--- src/rtl/mips_pkg.sv ---
// rtl/mips_pkg.sv - shared constants and types for the MIPS pipeline
// Contents: NOP encoding, BEQ opcode (shared with the hazard unit),
// fetch FSM state enum, PC increment helper.
package mips_pkg;

  localparam logic [31:0] NOP    = 32'h0000_0000;
  localparam logic [5:0]  OP_BEQ = 6'b000100;

  typedef enum logic [1:0] {
    START = 2'd0,
    REQ   = 2'd1,
    HELD  = 2'd2,
    DROP  = 2'd3
  } fetch_state_e;

  // 32-bit add, wraps naturally at 2^32.
  function automatic logic [31:0] pc_plus4(input logic [31:0] pc);
    return pc + 32'd4;
  endfunction

endpackage

--- src/rtl/if_id_reg.sv ---
// rtl/if_id_reg.sv - IF/ID pipeline register with flush > hold > load priority
// Ports: clk, rst (async, active-high); flush, hold, load controls;
// instr_in/pc4_in load data; instr_q/pc4_q/valid_q register contents.
module if_id_reg
  import mips_pkg::*;
(
  input  logic        clk,
  input  logic        rst,
  input  logic        flush,
  input  logic        hold,
  input  logic        load,
  input  logic [31:0] instr_in,
  input  logic [31:0] pc4_in,
  output logic [31:0] instr_q,
  output logic [31:0] pc4_q,
  output logic        valid_q
);

  logic [31:0] instr_d;
  logic [31:0] pc4_d;
  logic        valid_d;

  always_comb begin
    instr_d = instr_q;
    pc4_d   = pc4_q;
    valid_d = valid_q;
    if (flush) begin
      instr_d = NOP;
      pc4_d   = 32'h0;
      valid_d = 1'b0;
    end else if (hold) begin
      instr_d = instr_q;
    end else if (load) begin
      instr_d = instr_in;
      pc4_d   = pc4_in;
      valid_d = 1'b1;
    end
  end

  always_ff @(posedge clk or posedge rst) begin
    if (rst) begin
      instr_q <= NOP;
      pc4_q   <= 32'h0;
      valid_q <= 1'b0;
    end else begin
      instr_q <= instr_d;
      pc4_q   <= pc4_d;
      valid_q <= valid_d;
    end
  end

endmodule

--- src/rtl/fetch_stage.sv ---
// rtl/fetch_stage.sv - instruction fetch stage: PC, imem req/ack FSM, skid buffer, IF/ID
// Ports: clk, rst (async, active-high); holdPC/holdIF_ID stall inputs;
// branch_taken/branch_target redirect; imem_req/imem_addr/imem_ack/imem_rdata
// memory handshake; IF_ID_Instr/IF_ID_PC4/IF_ID_valid to decode.
module fetch_stage
  import mips_pkg::*;
#(
  parameter logic [31:0] RESET_PC = 32'h0000_0000
) (
  input  logic        clk,
  input  logic        rst,
  input  logic        holdPC,
  input  logic        holdIF_ID,
  input  logic        branch_taken,
  input  logic [31:0] branch_target,
  output logic        imem_req,
  output logic [31:0] imem_addr,
  input  logic        imem_ack,
  input  logic [31:0] imem_rdata,
  output logic [31:0] IF_ID_Instr,
  output logic [31:0] IF_ID_PC4,
  output logic        IF_ID_valid
);

  fetch_state_e state_q, state_d;
  logic [31:0]  pc_q, pc_d;
  logic [31:0]  skid_q, skid_d;
  logic [31:0]  addr_q, addr_d;
  logic         req_q, req_d;

  logic         stall;
  logic [31:0]  target;
  logic         ifid_flush, ifid_hold, ifid_load;
  logic [31:0]  ifid_instr;

  assign stall  = holdPC | holdIF_ID;
  assign target = branch_target & ~32'h3;

  always_comb begin
    state_d    = state_q;
    pc_d       = pc_q;
    skid_d     = skid_q;
    ifid_flush = 1'b0;
    ifid_hold  = 1'b0;
    ifid_load  = 1'b0;
    ifid_instr = skid_q;

    case (state_q)
      START: begin
        state_d = REQ;
        if (branch_taken) begin
          ifid_flush = 1'b1;
          pc_d       = target;
          skid_d     = 32'h0;
        end
      end
      REQ: begin
        if (branch_taken) begin
          ifid_flush = 1'b1;
          pc_d       = target;
          skid_d     = 32'h0;
          // Without the ack the old request is still in flight; DROP waits it out.
          state_d    = imem_ack ? REQ : DROP;
        end else if (imem_ack && !stall) begin
          ifid_load  = 1'b1;
          ifid_instr = imem_rdata;
          pc_d       = pc_plus4(pc_q);
        end else if (imem_ack) begin
          // Stall in the ack cycle: park the word so it is not lost.
          skid_d     = imem_rdata;
          ifid_hold  = 1'b1;
          state_d    = HELD;
        end else if (!stall) begin
          ifid_flush = 1'b1;
        end else begin
          ifid_hold  = 1'b1;
        end
      end
      HELD: begin
        if (branch_taken) begin
          ifid_flush = 1'b1;
          pc_d       = target;
          skid_d     = 32'h0;
          state_d    = REQ;
        end else if (stall) begin
          ifid_hold  = 1'b1;
        end else begin
          ifid_load  = 1'b1;
          ifid_instr = skid_q;
          pc_d       = pc_plus4(pc_q);
          state_d    = REQ;
        end
      end
      DROP: begin
        ifid_flush = 1'b1;
        if (branch_taken) pc_d = target;
        if (imem_ack) state_d = REQ;
      end
      default: state_d = START;
    endcase

    req_d  = (state_d == REQ) || (state_d == DROP);
    // The abandoned request keeps its address on the bus until it is acked.
    addr_d = (state_d == DROP) ? addr_q : pc_d;
  end

  always_ff @(posedge clk or posedge rst) begin
    if (rst) begin
      state_q <= START;
      pc_q    <= RESET_PC;
      skid_q  <= 32'h0;
      addr_q  <= RESET_PC;
      req_q   <= 1'b0;
    end else begin
      state_q <= state_d;
      pc_q    <= pc_d;
      skid_q  <= skid_d;
      addr_q  <= addr_d;
      req_q   <= req_d;
    end
  end

  assign imem_req  = req_q;
  assign imem_addr = addr_q;

  if_id_reg u_if_id_reg (
    .clk      (clk),
    .rst      (rst),
    .flush    (ifid_flush),
    .hold     (ifid_hold),
    .load     (ifid_load),
    .instr_in (ifid_instr),
    .pc4_in   (pc_plus4(pc_q)),
    .instr_q  (IF_ID_Instr),
    .pc4_q    (IF_ID_PC4),
    .valid_q  (IF_ID_valid)
  );

endmodule

--- config.mk ---
export PLATFORM = ihp-sg13g2
export DESIGN_NAME = fetch_stage
export DESIGN_NICKNAME = d
export VERILOG_FILES = /design/src/rtl/mips_pkg.sv /design/src/rtl/if_id_reg.sv /design/src/rtl/fetch_stage.sv
export SDC_FILE = /design/constraint.sdc
export NUM_CORES = 1
export LEC_CHECK = 0
export BUFFER_PORTS_ARGS = -buffer_cell sg13g2_buf_2
export CORE_MARGIN = 20
export CORE_UTILIZATION = 30
export DETAILED_ROUTE_END_ITERATION = 12
export PLACE_DENSITY = 0.5
export SKIP_LAST_GASP = 1
export SYNTH_ARGS = -nofsm -noshare
export SYNTH_HDL_FRONTEND = slang
export SYNTH_SLANG_ARGS = --single-unit
--- constraint.sdc ---
create_clock -name clk -period 3.35 [get_ports clk]
set_input_delay 0.335 -clock clk [delete_from_list [all_inputs] [get_ports clk]]
set_output_delay 0.335 -clock clk [all_outputs]
set_load 0.05 [all_outputs]
Word level (Yosys, flattened, before mapping)
Cells that the tools add are included.

storage, ports and cells
  register bits = 164
  input bits = 70
  logic and storage cells = 76

operators by class
  $add $sub $neg = 1
  equal/unequal tests = 9
  multiplexer cells = 47
  bitwise gates (word level) = 1
  reductions and logical operators = 10

operators with widths
  cell                     number
  $mux W32                 18
  $pmux W32 S3             1
  $pmux W32 S2             1
  $add A32 B3 Y32 const B  1
  $mux W1                  16
  $mux W2                  7
  $pmux W2 S4              1
  $eq A2 B2 Y1 const B     3
  $ne A3 B3 Y1 const B     2
  $eq A2 B1 Y1 const B     2
  $pmux W1 S2              2
  $reduce_and A4 Y1        1
  $reduce_bool A2 Y1       2
  $reduce_or A2 Y1         2
  $pmux W1 S3              1
  $logic_not A2 Y1         1
  $ne A2 B1 Y1 const B     1
  $ne A2 B2 Y1 const B     1
  $reduce_and A2 Y1        1
  $logic_and A1 B1 Y1      1
  $logic_not A1 Y1         1
  $logic_or A1 B1 Y1       1
  $or A1 B1 Y1             1

Depth between registers and ports, before layout
Gate-level depths: netlist (run 1).

  word-level depth = 9
  mapped depth = 9
  mapped depth without buffers = 5

Cells and area by module
A second synthesis (run 1) with hierarchy kept.

second synthesis, totals
  cells, all modules = 910
  area total of the unflattened synthesis = 16,345.8 um2

by module, submodules not included
  module       instances  cells an instance  area each (um2)
  fetch_stage  1          626                10,318.4
  if_id_reg    1          284                6,027.4

Least setup slack after synthesis (run 1)
No wires, ideal clock.

  path type = flip-flop to flip-flop
  start point = register state_q[0]
  end point = register u_if_id_reg.instr_q[0]
  arrival time = 1.294 ns
  required time = 3.223 ns
  path slack = 1.928 ns
  stages on the path, launching flop included = 10
  period minus slack after synthesis = 1.422 ns
  path through = dfrbpq_1 -> buf_2 -> nand3b_1 -> a21o_1 -> buf_1 -> or2_1 -> buf_1 -> buf_2 -> buf_2 -> o21ai_1

on the way
  longest elaborated chain between the ends = 5
  elaborated cells on any way between the ends = 15

RTL lines
  element                                                  RTL line                            source
  start, declared                                          fetch_stage.sv:25                   fetch_state_e state_q, state_d;
  start signal, assigned                                   fetch_stage.sv:115                  state_q <= state_d;
  $eq A2 B2 Y1, or another cell as far along               fetch_stage.sv:48                   case (state_q)
  $reduce_or A2 Y1 (no line) or $mux W32 (tied branches)   -
  $pmux W1 S3 or $mux W32 (tied branches)                  fetch_stage.sv:48, if_id_reg.sv:33
  $ne A2 B2 Y1 (no line), or another cell as far along     -
  $reduce_and A2 Y1 (no line) or $mux W32 (tied branches)  -
  end signal, assigned                                     if_id_reg.sv:46                     instr_q <= instr_d;
  end, declared                                            if_id_reg.sv:14                     output logic [31:0] instr_q,

Parallel ways exist; a longest one is shown, timed or not. The select of a mux whose other input is x is not followed.
A chain may end at the register's enable or synchronous reset.

Worst setup path in the final report (run 1)
  start point = register state_q[0]
  end point = register addr_q[22] (netlist: imem_addr[22])

on the way
  longest elaborated chain between the ends = 5
  elaborated cells on any way between the ends = 14

RTL lines
  element               RTL line            source
  $mux W2               fetch_stage.sv:68   end else if (imem_ack) begin
  $mux W2               fetch_stage.sv:64   end else if (imem_ack && !stall) begin
  $mux W2               fetch_stage.sv:58   if (branch_taken) begin
  $pmux W2 S4           fetch_stage.sv:48
  $eq A2 B2 Y1          fetch_stage.sv:104  addr_d = (state_d == DROP) ? addr_q : pc_d;
  end signal, assigned  fetch_stage.sv:118  addr_q <= addr_d;
  end, declared         fetch_stage.sv:28   logic [31:0] addr_q, addr_d;

Parallel ways exist; a longest one is shown, timed or not.

==> results.py, run 1 <==
metrics = {
    "run_status": {
        "status": "finished with violations",
        "violations": "max-fanout violations",
    },
    "sta": {
        "finalSetupViolations": 0,
        "drv_fanout": 1,
        "fin_crit_sh": 0.571,
        "drv_slew": 0,
        "rsz0062_at_grt": "no",
        "tightest_slew_ps": 542,
        "setup-tns-final_ps": 0,
        "max-slew-margin-rel": 0.784,
        "finalCriticalPeriod_ps": 1910,
        "hold_viol": 0,
        "finalClockSkew_ps": 14.5,
        "max_freq_ghz": 0.522,
    },
    "placed_design": {
        "hpwl_um": 28600,
        "dpl.cell_count": 1104,
        "routabilityCongestion": 0.520,
        "portBuffers": 165,
    },
    "routing": {
        "first_pass_iters": 7,
        "route.metal4.wl_um": 428,
        "totalWireLength_um": 35900,
        "routedLengthmetal2_um": 18000,
        "vias": 7089,
        "wl_metal3_um": 17500,
        "wl_per_cell_um": 31.1,
        "drc": 0,
        "via_per_inst": 6.13,
        "ant_nets": 0,
        "drtIter0Drc": 334,
    },
    "worst_setup_path": {
        "crit_chain": "buf_1, nand3b_1, a21oi_1, buf_1, nand4_1, or4_2, nand3_1",
        "critical_path_class": "reg -> reg",
        "cpPeakStageDelay_ps": 360,
        "path_common_cell": "buf_1",
        "cp_slowest_cell": "a21oi_1",
        "endpoint_kind": "flop",
        "cp.required_ps": 3590,
        "crit_arrival_ps": 2160,
        "critPathMaxFanout": 8,
        "startpoint_type": "flop",
    },
    "clocking": {
        "cts_sinks": 163,
        "cts-buffers-inserted": 49,
        "htreeDepth": 5,
        "post_cts_resized": 0,
        "tritoncts": "built",
        "cts_hold_buf": 0,
        "insertion_delay_ps": 380,
        "clockRootBuffer": "buf_8",
        "clkTransAtPathRegs_ps": 30,
        "post-cts-setup-buffers": 0,
        "clock_tree.buffer_depth": 3,
    },
    "pwr": {
        "power.density_nw_per_um2": 309,
        "leakagePower_nw": 2030,
        "ir_drop_uv": 4800,
    },
    "synthesis": {
        "synth_area_leaders": "dfrbpq_1 53%, o21ai_1 6.7%, nand2_1 5.0%",
        "yosysTopAreaCellShare": 0.528,
        "ys_ff_latch": 163,
        "avgSynthCellArea_um2": 16.5,
        "yosysWarnings": 1,
        "seq_area_frac_synth": 0.528,
        "syn_nets": 989,
        "syn_inst": 919,
        "synth_cell_types": 35,
        "synthesis.area_um2": 15100,
        "yosys.area.top_type": "dfrbpq_1",
    },
    "layout": {
        "syn2layout_area_growth_pct": 19.2,
        "nFillCells": 3205,
        "nets": 1225,
        "antenna_cells": 0,
        "fin_cells": 1156,
        "layout-drive-gt1-share": 0.192,
        "post-route-util": 0.367,
    },
    "floorplan": {
        "tap_cells": 0,
        "rows": 58,
        "dieWidth_um": 264,
        "dieHeight_um": 264,
        "core_region_area_um2": 49100,
        "io-pin-count": 168,
        "die_area_um2": 70000,
        "initial_core_util": 0.308,
    },
    "run": {
        "maxCapViolCount": 0,
    },
    "grt": {
        "grt_pass1_vias": 7461,
        "grt_max_degree": 17,
        "track_usage": 0.0674,
        "antenna_found_initial": 0,
        "grt_pass1_wl_um": 53400,
        "grt_overflow": 0,
    },
    "min_path": {
        "min_path_type": "in -> reg",
    },
}
[metrics by stage]
step	area, um2	hold WS, ps	total power, mW	setup slack [ps]
5_1_grt	18000	73.5	5.77	1190
2_1_floorplan	15100	261	3.35	34.1
4_1_cts	18000	109	5.62	1420
3_5_place_dp	16500	275	3.52	1230
6_report	18000	131	5.58	1440
3_3_place_gp	16500	272	3.52	1270
[final timing paths]
kind	depth (start not counted)	end	startpoint	slack, ps
min in group asynchronous	3	u_if_id_reg.instr_q[17]$_DFFE_PP0P_	rst	450
worst min-delay path	3	skid_q[31]$_DFFE_PP0P_	imem_rdata[31]	130
worst max-delay path	7	imem_addr[22]$_DFFE_PP0N_	state_q[0]$_DFF_PP0_	1440
worst min register to register	2	imem_addr[11]$_DFFE_PP0N_	imem_addr[11]$_DFFE_PP0N_	280
worst max register to register	7	imem_addr[22]$_DFFE_PP0N_	state_q[0]$_DFF_PP0_	1440
max in group asynchronous	6	imem_addr[25]$_DFFE_PP0N_	rst	2030
[state kept, by name, indices dropped and copies added (netlist names)]
register             flops
imem_addr               32
skid_q                  32
state_q                  2
u_if_id_reg.instr_q     32
u_if_id_reg.valid_q      1
u_if_id_reg.pc4_q       32
pc_q                    32
[per-layer routing]
metal | GRT usage | up-vias | part of all wire
Metal2 | 0.155 | 3277 | 0.50
Metal1 | - | 3736 | -
Metal4 | 0.000311 | 0 | 0.012
Metal5 | 0 | - | 0
Metal3 | 0.118 | 76 | 0.49
[worst max-delay path, delay by kind of cell, from the launching register on]
| kind | cells | cell delay [ps] |
|---|---|---|
| compound gates | 1 | 360 |
| buf+inv | 2 | 410 |
| flops | 1 | 220 |
| simple gates | 4 | 790 |
[area by class of cell]
class,instances,area (um2),share of cell area
inverters,65,354,0.0196
repair buffers,273,2280,0.127
multi-input cells,603,5880,0.326
clock buffers,49,1500,0.0834
flip-flops and latches,163,7990,0.443
clock inverters,3,16.3,0.000906
[cells by family (layout without fill, tap and decap cells)]
| group | after synthesis | after routing | synth area share |
|---|---|---|---|
| mux | 7 | 7 | 0.00840 |
| xor+xnor | 42 | 42 | 0.0403 |
| flops | 163 | 163 | 0.528 |
| compound gates | 194 | 194 | 0.125 |
| simple gates | 360 | 360 | 0.216 |
| buf+inv | 153 | 390 | 0.0827 |
[synthesized netlist by cell type]
cell           instances
xor2_1                 8
a21oi_1               49
dfrbpq_1             163
buf_1                 53
or4_2                  1
xnor2_1               34
nor4_1                11
a21o_1                 2
nor4_2                 3
dlygate4sd1_1          1
nand3b_1               2
and4_1                 8
or4_1                  4
buf_4                  8
buf_8                 10
or2_2                  1
nor2_1                36
nand2_1              104
o21ai_1              112
nand2b_1               5
mux2_1                 7
a221oi_1              18
and2_1                39
nand3_1               67
nor2_2                 1
inv_1                 65
or3_2                  1
or2_1                  5
and3_1                10
buf_2                 16
nand4_1               25
or3_1                  5
nor3_1                22
nor2b_1               10
a22oi_1               13
[cells in the final DEF, fill, tap and decap left out, types with 3 or more instances in the layout]
| cell | n |
|---|---|
| nor4_2 | 3 |
| a21oi_1 | 49 |
| buf_16 | 16 |
| or2_1 | 5 |
| nor3_1 | 22 |
| mux2_1 | 7 |
| xnor2_1 | 34 |
| dfrbpq_1 | 163 |
| o21ai_1 | 112 |
| inv_1 | 68 |
| xor2_1 | 8 |
| or4_1 | 4 |
| buf_2 | 166 |
| and4_1 | 8 |
| nand4_1 | 25 |
| nand3_1 | 67 |
| nor4_1 | 11 |
| a22oi_1 | 13 |
| nand2b_1 | 5 |
| a221oi_1 | 18 |
| buf_1 | 107 |
| or3_1 | 5 |
| and2_1 | 39 |
| and3_1 | 10 |
| nor2_1 | 36 |
| buf_8 | 33 |
| nand2_1 | 104 |
| nor2b_1 | 10 |
[where the power goes]
group	internal [mW]	total [mW]	switching (mW)
clock network	1.42	2.09	0.669
registers	2.82	2.90	0.0755
logic	0.197	0.589	0.392
Note: power is estimated with default switching activity, not from simulation.
==> run 2: changes to the inputs <==
Settings changed: PLACE_DENSITY 0.5 to 0.49.
Clock period 3.35 ns to 2 ns, I/O delays scaled along.
==> results.py, run 2 (same netlist as run 1, synthesis figures left out) <==
metrics = {
    "grt": {
        "grt_overflow": 0,
        "antenna_found_initial": 0,
        "grt_pass1_wl_um": 54600,
        "grt_max_degree": 17,
        "grt_pass1_vias": 7813,
        "track_usage": 0.0685,
    },
    "pwr": {
        "power.density_nw_per_um2": 501,
        "power_mw": 9.40,
        "ir_drop_uv": 5850,
        "leakagePower_nw": 2000,
    },
    "routing": {
        "route.metal4.wl_um": 599,
        "drtIter0Drc": 295,
        "vias": 7202,
        "wl_per_cell_um": 30.3,
        "via_per_inst": 5.96,
        "first_pass_iters": 4,
        "routedLengthmetal2_um": 18500,
        "wl_metal3_um": 17500,
        "drc": 0,
        "ant_nets": 0,
        "totalWireLength_um": 36600,
    },
    "sta": {
        "fin_crit_sh": 0.835,
        "max_freq_ghz": 0.599,
        "drv_slew": 0,
        "setup-tns-final_ps": 0,
        "drv_fanout": 1,
        "rsz0062_at_grt": "no",
        "finalCriticalPeriod_ps": 1670,
        "setup_slack_ps": 331,
        "finalClockSkew_ps": 12.2,
        "timing.hold.ws_ps": 22.7,
        "max-slew-margin-rel": 0.805,
        "finalSetupViolations": 0,
        "hold_viol": 0,
        "tightest_slew_ps": 489,
    },
    "placed_design": {
        "routabilityCongestion": 0.519,
        "portBuffers": 165,
        "hpwl_um": 29000,
        "preCtsSetupSlack_ps": 284,
    },
    "floorplan": {
        "io-pin-count": 168,
        "die_area_um2": 70000,
        "initial_core_util": 0.308,
        "rows": 58,
        "dieHeight_um": 264,
        "tap_cells": 0,
        "dieWidth_um": 264,
        "core_region_area_um2": 49100,
    },
    "min_path": {
        "min_path_type": "in -> reg",
        "hold_path_end": "skid_q[11]$_DFFE_PP0P_",
        "hold_depth": 3,
        "min-delay-start": "imem_rdata[11]",
    },
    "layout": {
        "final-seq-area_um2": 7990,
        "syn2layout_area_growth_pct": 24.2,
        "nets": 1277,
        "layout-drive-gt1-share": 0.195,
        "final_cell_mix": "175 x buf_2, 163 x dfrbpq_1, 112 x o21ai_1, 112 x buf_1, 104 x nand2_1",
        "final_common_cell": "buf_2",
        "multi_input_area_um2": 5880,
        "nFillCells": 3135,
        "antenna_cells": 0,
    },
    "worst_setup_path": {
        "crit_chain": "and4_1, nand4_1, nor4_2, mux2_1, a22oi_1",
        "cp.required_ps": 2240,
        "cp_top_family": "simple AND/OR/NAND/NOR gates",
        "critPathMaxFanout": 7,
        "cp_slowest_cell": "nor4_2",
        "cp-startpoint": "pc_q[16]$_DFF_PP0_",
        "cpPeakStageDelay_ps": 340,
        "startpoint_type": "flop",
        "crit_arrival_ps": 1910,
        "critical_path_class": "reg -> reg",
        "ff2ff_path_depth": 5,
        "regToRegSetupSlack_ps": 330,
        "critPathBufInv": 0,
        "reg2reg_to": "imem_addr[26]$_DFFE_PP0N_",
        "endpoint_kind": "flop",
        "r2r-start": "pc_q[16]$_DFF_PP0_",
    },
    "clocking": {
        "cts_sinks": 163,
        "clockRootBuffer": "buf_8",
        "post-cts-setup-buffers": 0,
        "cts_hold_buf": 32,
        "post_cts_resized": 0,
        "clock_tree.buffer_depth": 3,
        "clkTransAtPathRegs_ps": 30,
        "htreeDepth": 5,
        "insertion_delay_ps": 380,
        "tritoncts": "built",
        "cts-buffers-inserted": 49,
    },
    "run_status": {
        "status": "finished with violations",
        "violations": "max-fanout violations",
    },
    "run": {
        "maxCapViolCount": 0,
    },
}
[run 2: changes by cell type in the layout (fill, tap and decap cells not counted)]
cell / previous run / this run
dlygate4sd3_1: 0 / 35
buf_2: 166 / 175
buf_1: 107 / 112
buf_8: 33 / 35
buf_4: 0 / 1
inv_1: 68 / 67
inv_2: 0 / 1
[run 2: tightest hold or removal path, delay by kind of cell]
kind | cells | cell delay [ps]
compound gates | 1 | 40
buf+inv | 1 | 70
simple gates | 1 | 40
[run 2: through the flow]
| step | cells | util | area, um2 |
|---|---|---|---|
| final | 1208 | 0.382 | 18800 |
| after global routing | 1208 | 0.382 | 18800 |
| after CTS | 1205 | 0.381 | 18700 |
| after detailed placement | 1121 | 0.340 | 16700 |
| after global placement | 1121 | 0.340 | 16700 |
| after floorplan | 919 | - | 15100 |
[run 2: worst max-delay path by stage]
stage                                        endpoint  slack [ps]  cells past startpoint
floorplan                    imem_addr[0]$_DFFE_PP0N_         180                      1
global placement            imem_addr[15]$_DFFE_PP0N_         310                      8
detailed placement  u_if_id_reg.pc4_q[15]$_DFFE_PP0P_         280                      8
CTS                         imem_addr[15]$_DFFE_PP0N_         330                      7
global route                imem_addr[15]$_DFFE_PP0N_         190                      7
finish                      imem_addr[26]$_DFFE_PP0N_         330                      5
[run 2: area by class of cell]
class	instances	share of cell area
repair buffers	325	0.162
flip-flops and latches	163	0.425
clock buffers	49	0.0801
multi-input cells	603	0.313
clock inverters	3	0.000870
inverters	65	0.0189
[run 2: layer usage]
metal | vias to the layer above | track usage | share of wire
Metal2 | 3292 | 0.157 | 0.51
Metal5 | - | 0 | 0
Metal4 | 0 | 0.00180 | 0.016
Metal1 | 3844 | - | -
Metal3 | 66 | 0.118 | 0.48
[run 2: power by group]
group	total (mW)	switching (mW)	internal, mW
Combinational	1.06	0.675	0.385
Clock	3.49	1.11	2.38
Sequential	4.86	0.125	4.73
==> run 3: changes to the inputs <==
Clock period 2 ns to 1.7 ns, I/O delays scaled along.
==> results.py, run 3 (same netlist as run 1, synthesis figures left out) <==
metrics = {
    "clocking": {
        "cts_sinks": 163,
        "clkTransAtPathRegs_ps": 30,
        "cts-buffers-inserted": 49,
        "tritoncts": "built",
        "insertion_delay_ps": 380,
        "clock_tree.buffer_depth": 3,
        "clockRootBuffer": "buf_8",
        "htreeDepth": 5,
    },
    "routing": {
        "ant_nets": 0,
        "drc": 0,
        "via_per_inst": 5.86,
        "first_pass_iters": 4,
        "drtIter0Drc": 300,
        "wl_per_cell_um": 29.5,
        "vias": 7300,
        "totalWireLength_um": 36800,
    },
    "layout": {
        "post-route-util": 0.392,
        "multi_input_area_um2": 5880,
        "final-seq-area_um2": 7990,
        "antenna_cells": 0,
        "postLayoutCellArea_um2": 19300,
        "nFillCells": 3144,
        "syn2layout_area_growth_pct": 27.4,
        "fin_cells": 1245,
        "final_common_cell": "buf_2",
        "final_cell_mix": "178 x buf_2, 163 x dfrbpq_1, 126 x buf_1, 112 x o21ai_1, 104 x nand2_1",
        "layout-drive-gt1-share": 0.194,
        "nets": 1314,
    },
    "floorplan": {
        "io-pin-count": 168,
        "rows": 58,
        "core_region_area_um2": 49100,
        "tap_cells": 0,
        "die_area_um2": 70000,
        "initial_core_util": 0.308,
        "dieHeight_um": 264,
        "dieWidth_um": 264,
    },
    "pwr": {
        "leakagePower_nw": 1980,
        "power_mw": 11.1,
        "power.density_nw_per_um2": 578,
        "ir_drop_uv": 8400,
    },
    "sta": {
        "tightest_slew_ps": 285,
        "drv_slew": 0,
        "finalCriticalPeriod_ps": 1490,
        "finalSetupViolations": 0,
        "fin_crit_sh": 0.878,
        "rsz0062_at_grt": "no",
        "max_freq_ghz": 0.670,
        "timing.hold.ws_ps": 35.0,
        "drv_fanout": 1,
        "max-slew-margin-rel": 0.886,
        "setup_slack_ps": 207,
        "hold_viol": 0,
        "finalClockSkew_ps": 12.1,
        "setup-tns-final_ps": 0,
    },
    "worst_setup_path": {
        "cp.required_ps": 1940,
        "crit_arrival_ps": 1730,
        "critPathMaxFanout": 6,
        "startpoint_type": "flop",
        "critical_path_class": "reg -> reg",
        "endpoint_kind": "flop",
    },
    "grt": {
        "antenna_found_initial": 0,
        "grt_max_degree": 17,
        "grt_overflow": 0,
        "grt_pass1_vias": 7780,
        "grt_pass1_wl_um": 54900,
        "track_usage": 0.0687,
    },
    "run": {
        "maxCapViolCount": 0,
    },
    "placed_design": {
        "routabilityCongestion": 0.519,
        "dpl.cell_count": 1141,
        "portBuffers": 165,
        "preCtsSetupSlack_ps": 199,
        "hpwl_um": 29200,
        "placed_area_um2": 16900,
    },
    "min_path": {
        "min_path_type": "in -> reg",
    },
    "run_status": {
        "status": "finished with violations",
        "violations": "max-fanout violations",
    },
}
[run 3: cell types whose count changed in the layout (fill, tap and decap cells not counted)]
cell,before,now
buf_2,175,178
buf_8,35,38
dlygate4sd3_1,35,52
inv_4,0,1
inv_2,1,0
buf_1,112,126
[run 3: layout make-up]
type,count,share of cell area
inverter,65,0.0187
clock buffer,49,0.0781
clock inverter,3,0.000848
timing repair buffer,362,0.182
multi-input combinational,603,0.306
sequential,163,0.415
[run 3: metal layers]
metal	share of wire	track usage	wire length, um
Metal5	0.0011	0	40
Metal3	0.48	0.118	17500
Metal2	0.51	0.160	18800
Metal4	0.012	0.00143	428
[run 3: worst paths after layout]
kind / slack [ps] / cells past startpoint / end / start
worst max-delay path: 210 / 6 / imem_addr[25]$_DFFE_PP0N_ / pc_q[12]$_DFF_PP0_
worst max register to register: 210 / 6 / imem_addr[25]$_DFFE_PP0N_ / pc_q[12]$_DFF_PP0_
worst min-delay path: 30 / 3 / pc_q[30]$_DFF_PP0_ / branch_target[30]
min in group asynchronous: 190 / 3 / skid_q[18]$_DFFE_PP0P_ / rst
max in group asynchronous: 1140 / 4 / u_if_id_reg.pc4_q[1]$_DFFE_PP0P_ / rst
worst min register to register: 280 / 2 / u_if_id_reg.instr_q[30]$_DFFE_PP0P_ / u_if_id_reg.instr_q[30]$_DFFE_PP0P_
[run 3: critical path: stages (launching register included)]
cell and delay [ps]:
dfrbpq_1 240, and4_1 240, nand4_1 250, buf_1 140, or4_1 210, a221oi_1 190, a21oi_1 100
[run 3: timing repair]
| item | CTS | global route |
|---|---|---|
| hold endpoints to repair | 71 | 0 |
| gates resized for setup | 0 | 0 |
| setup buffers | 0 | 0 |
| setup endpoints to repair | 0 | 0 |
| hold buffers | 52 | 0 |
[run 3: where the power goes]
group,internal [mW],total (mW),switching (mW)
combinational,0.492,1.30,0.807
clock,2.80,4.13,1.33
sequential,5.57,5.70,0.139
total,8.85,11.1,2.28
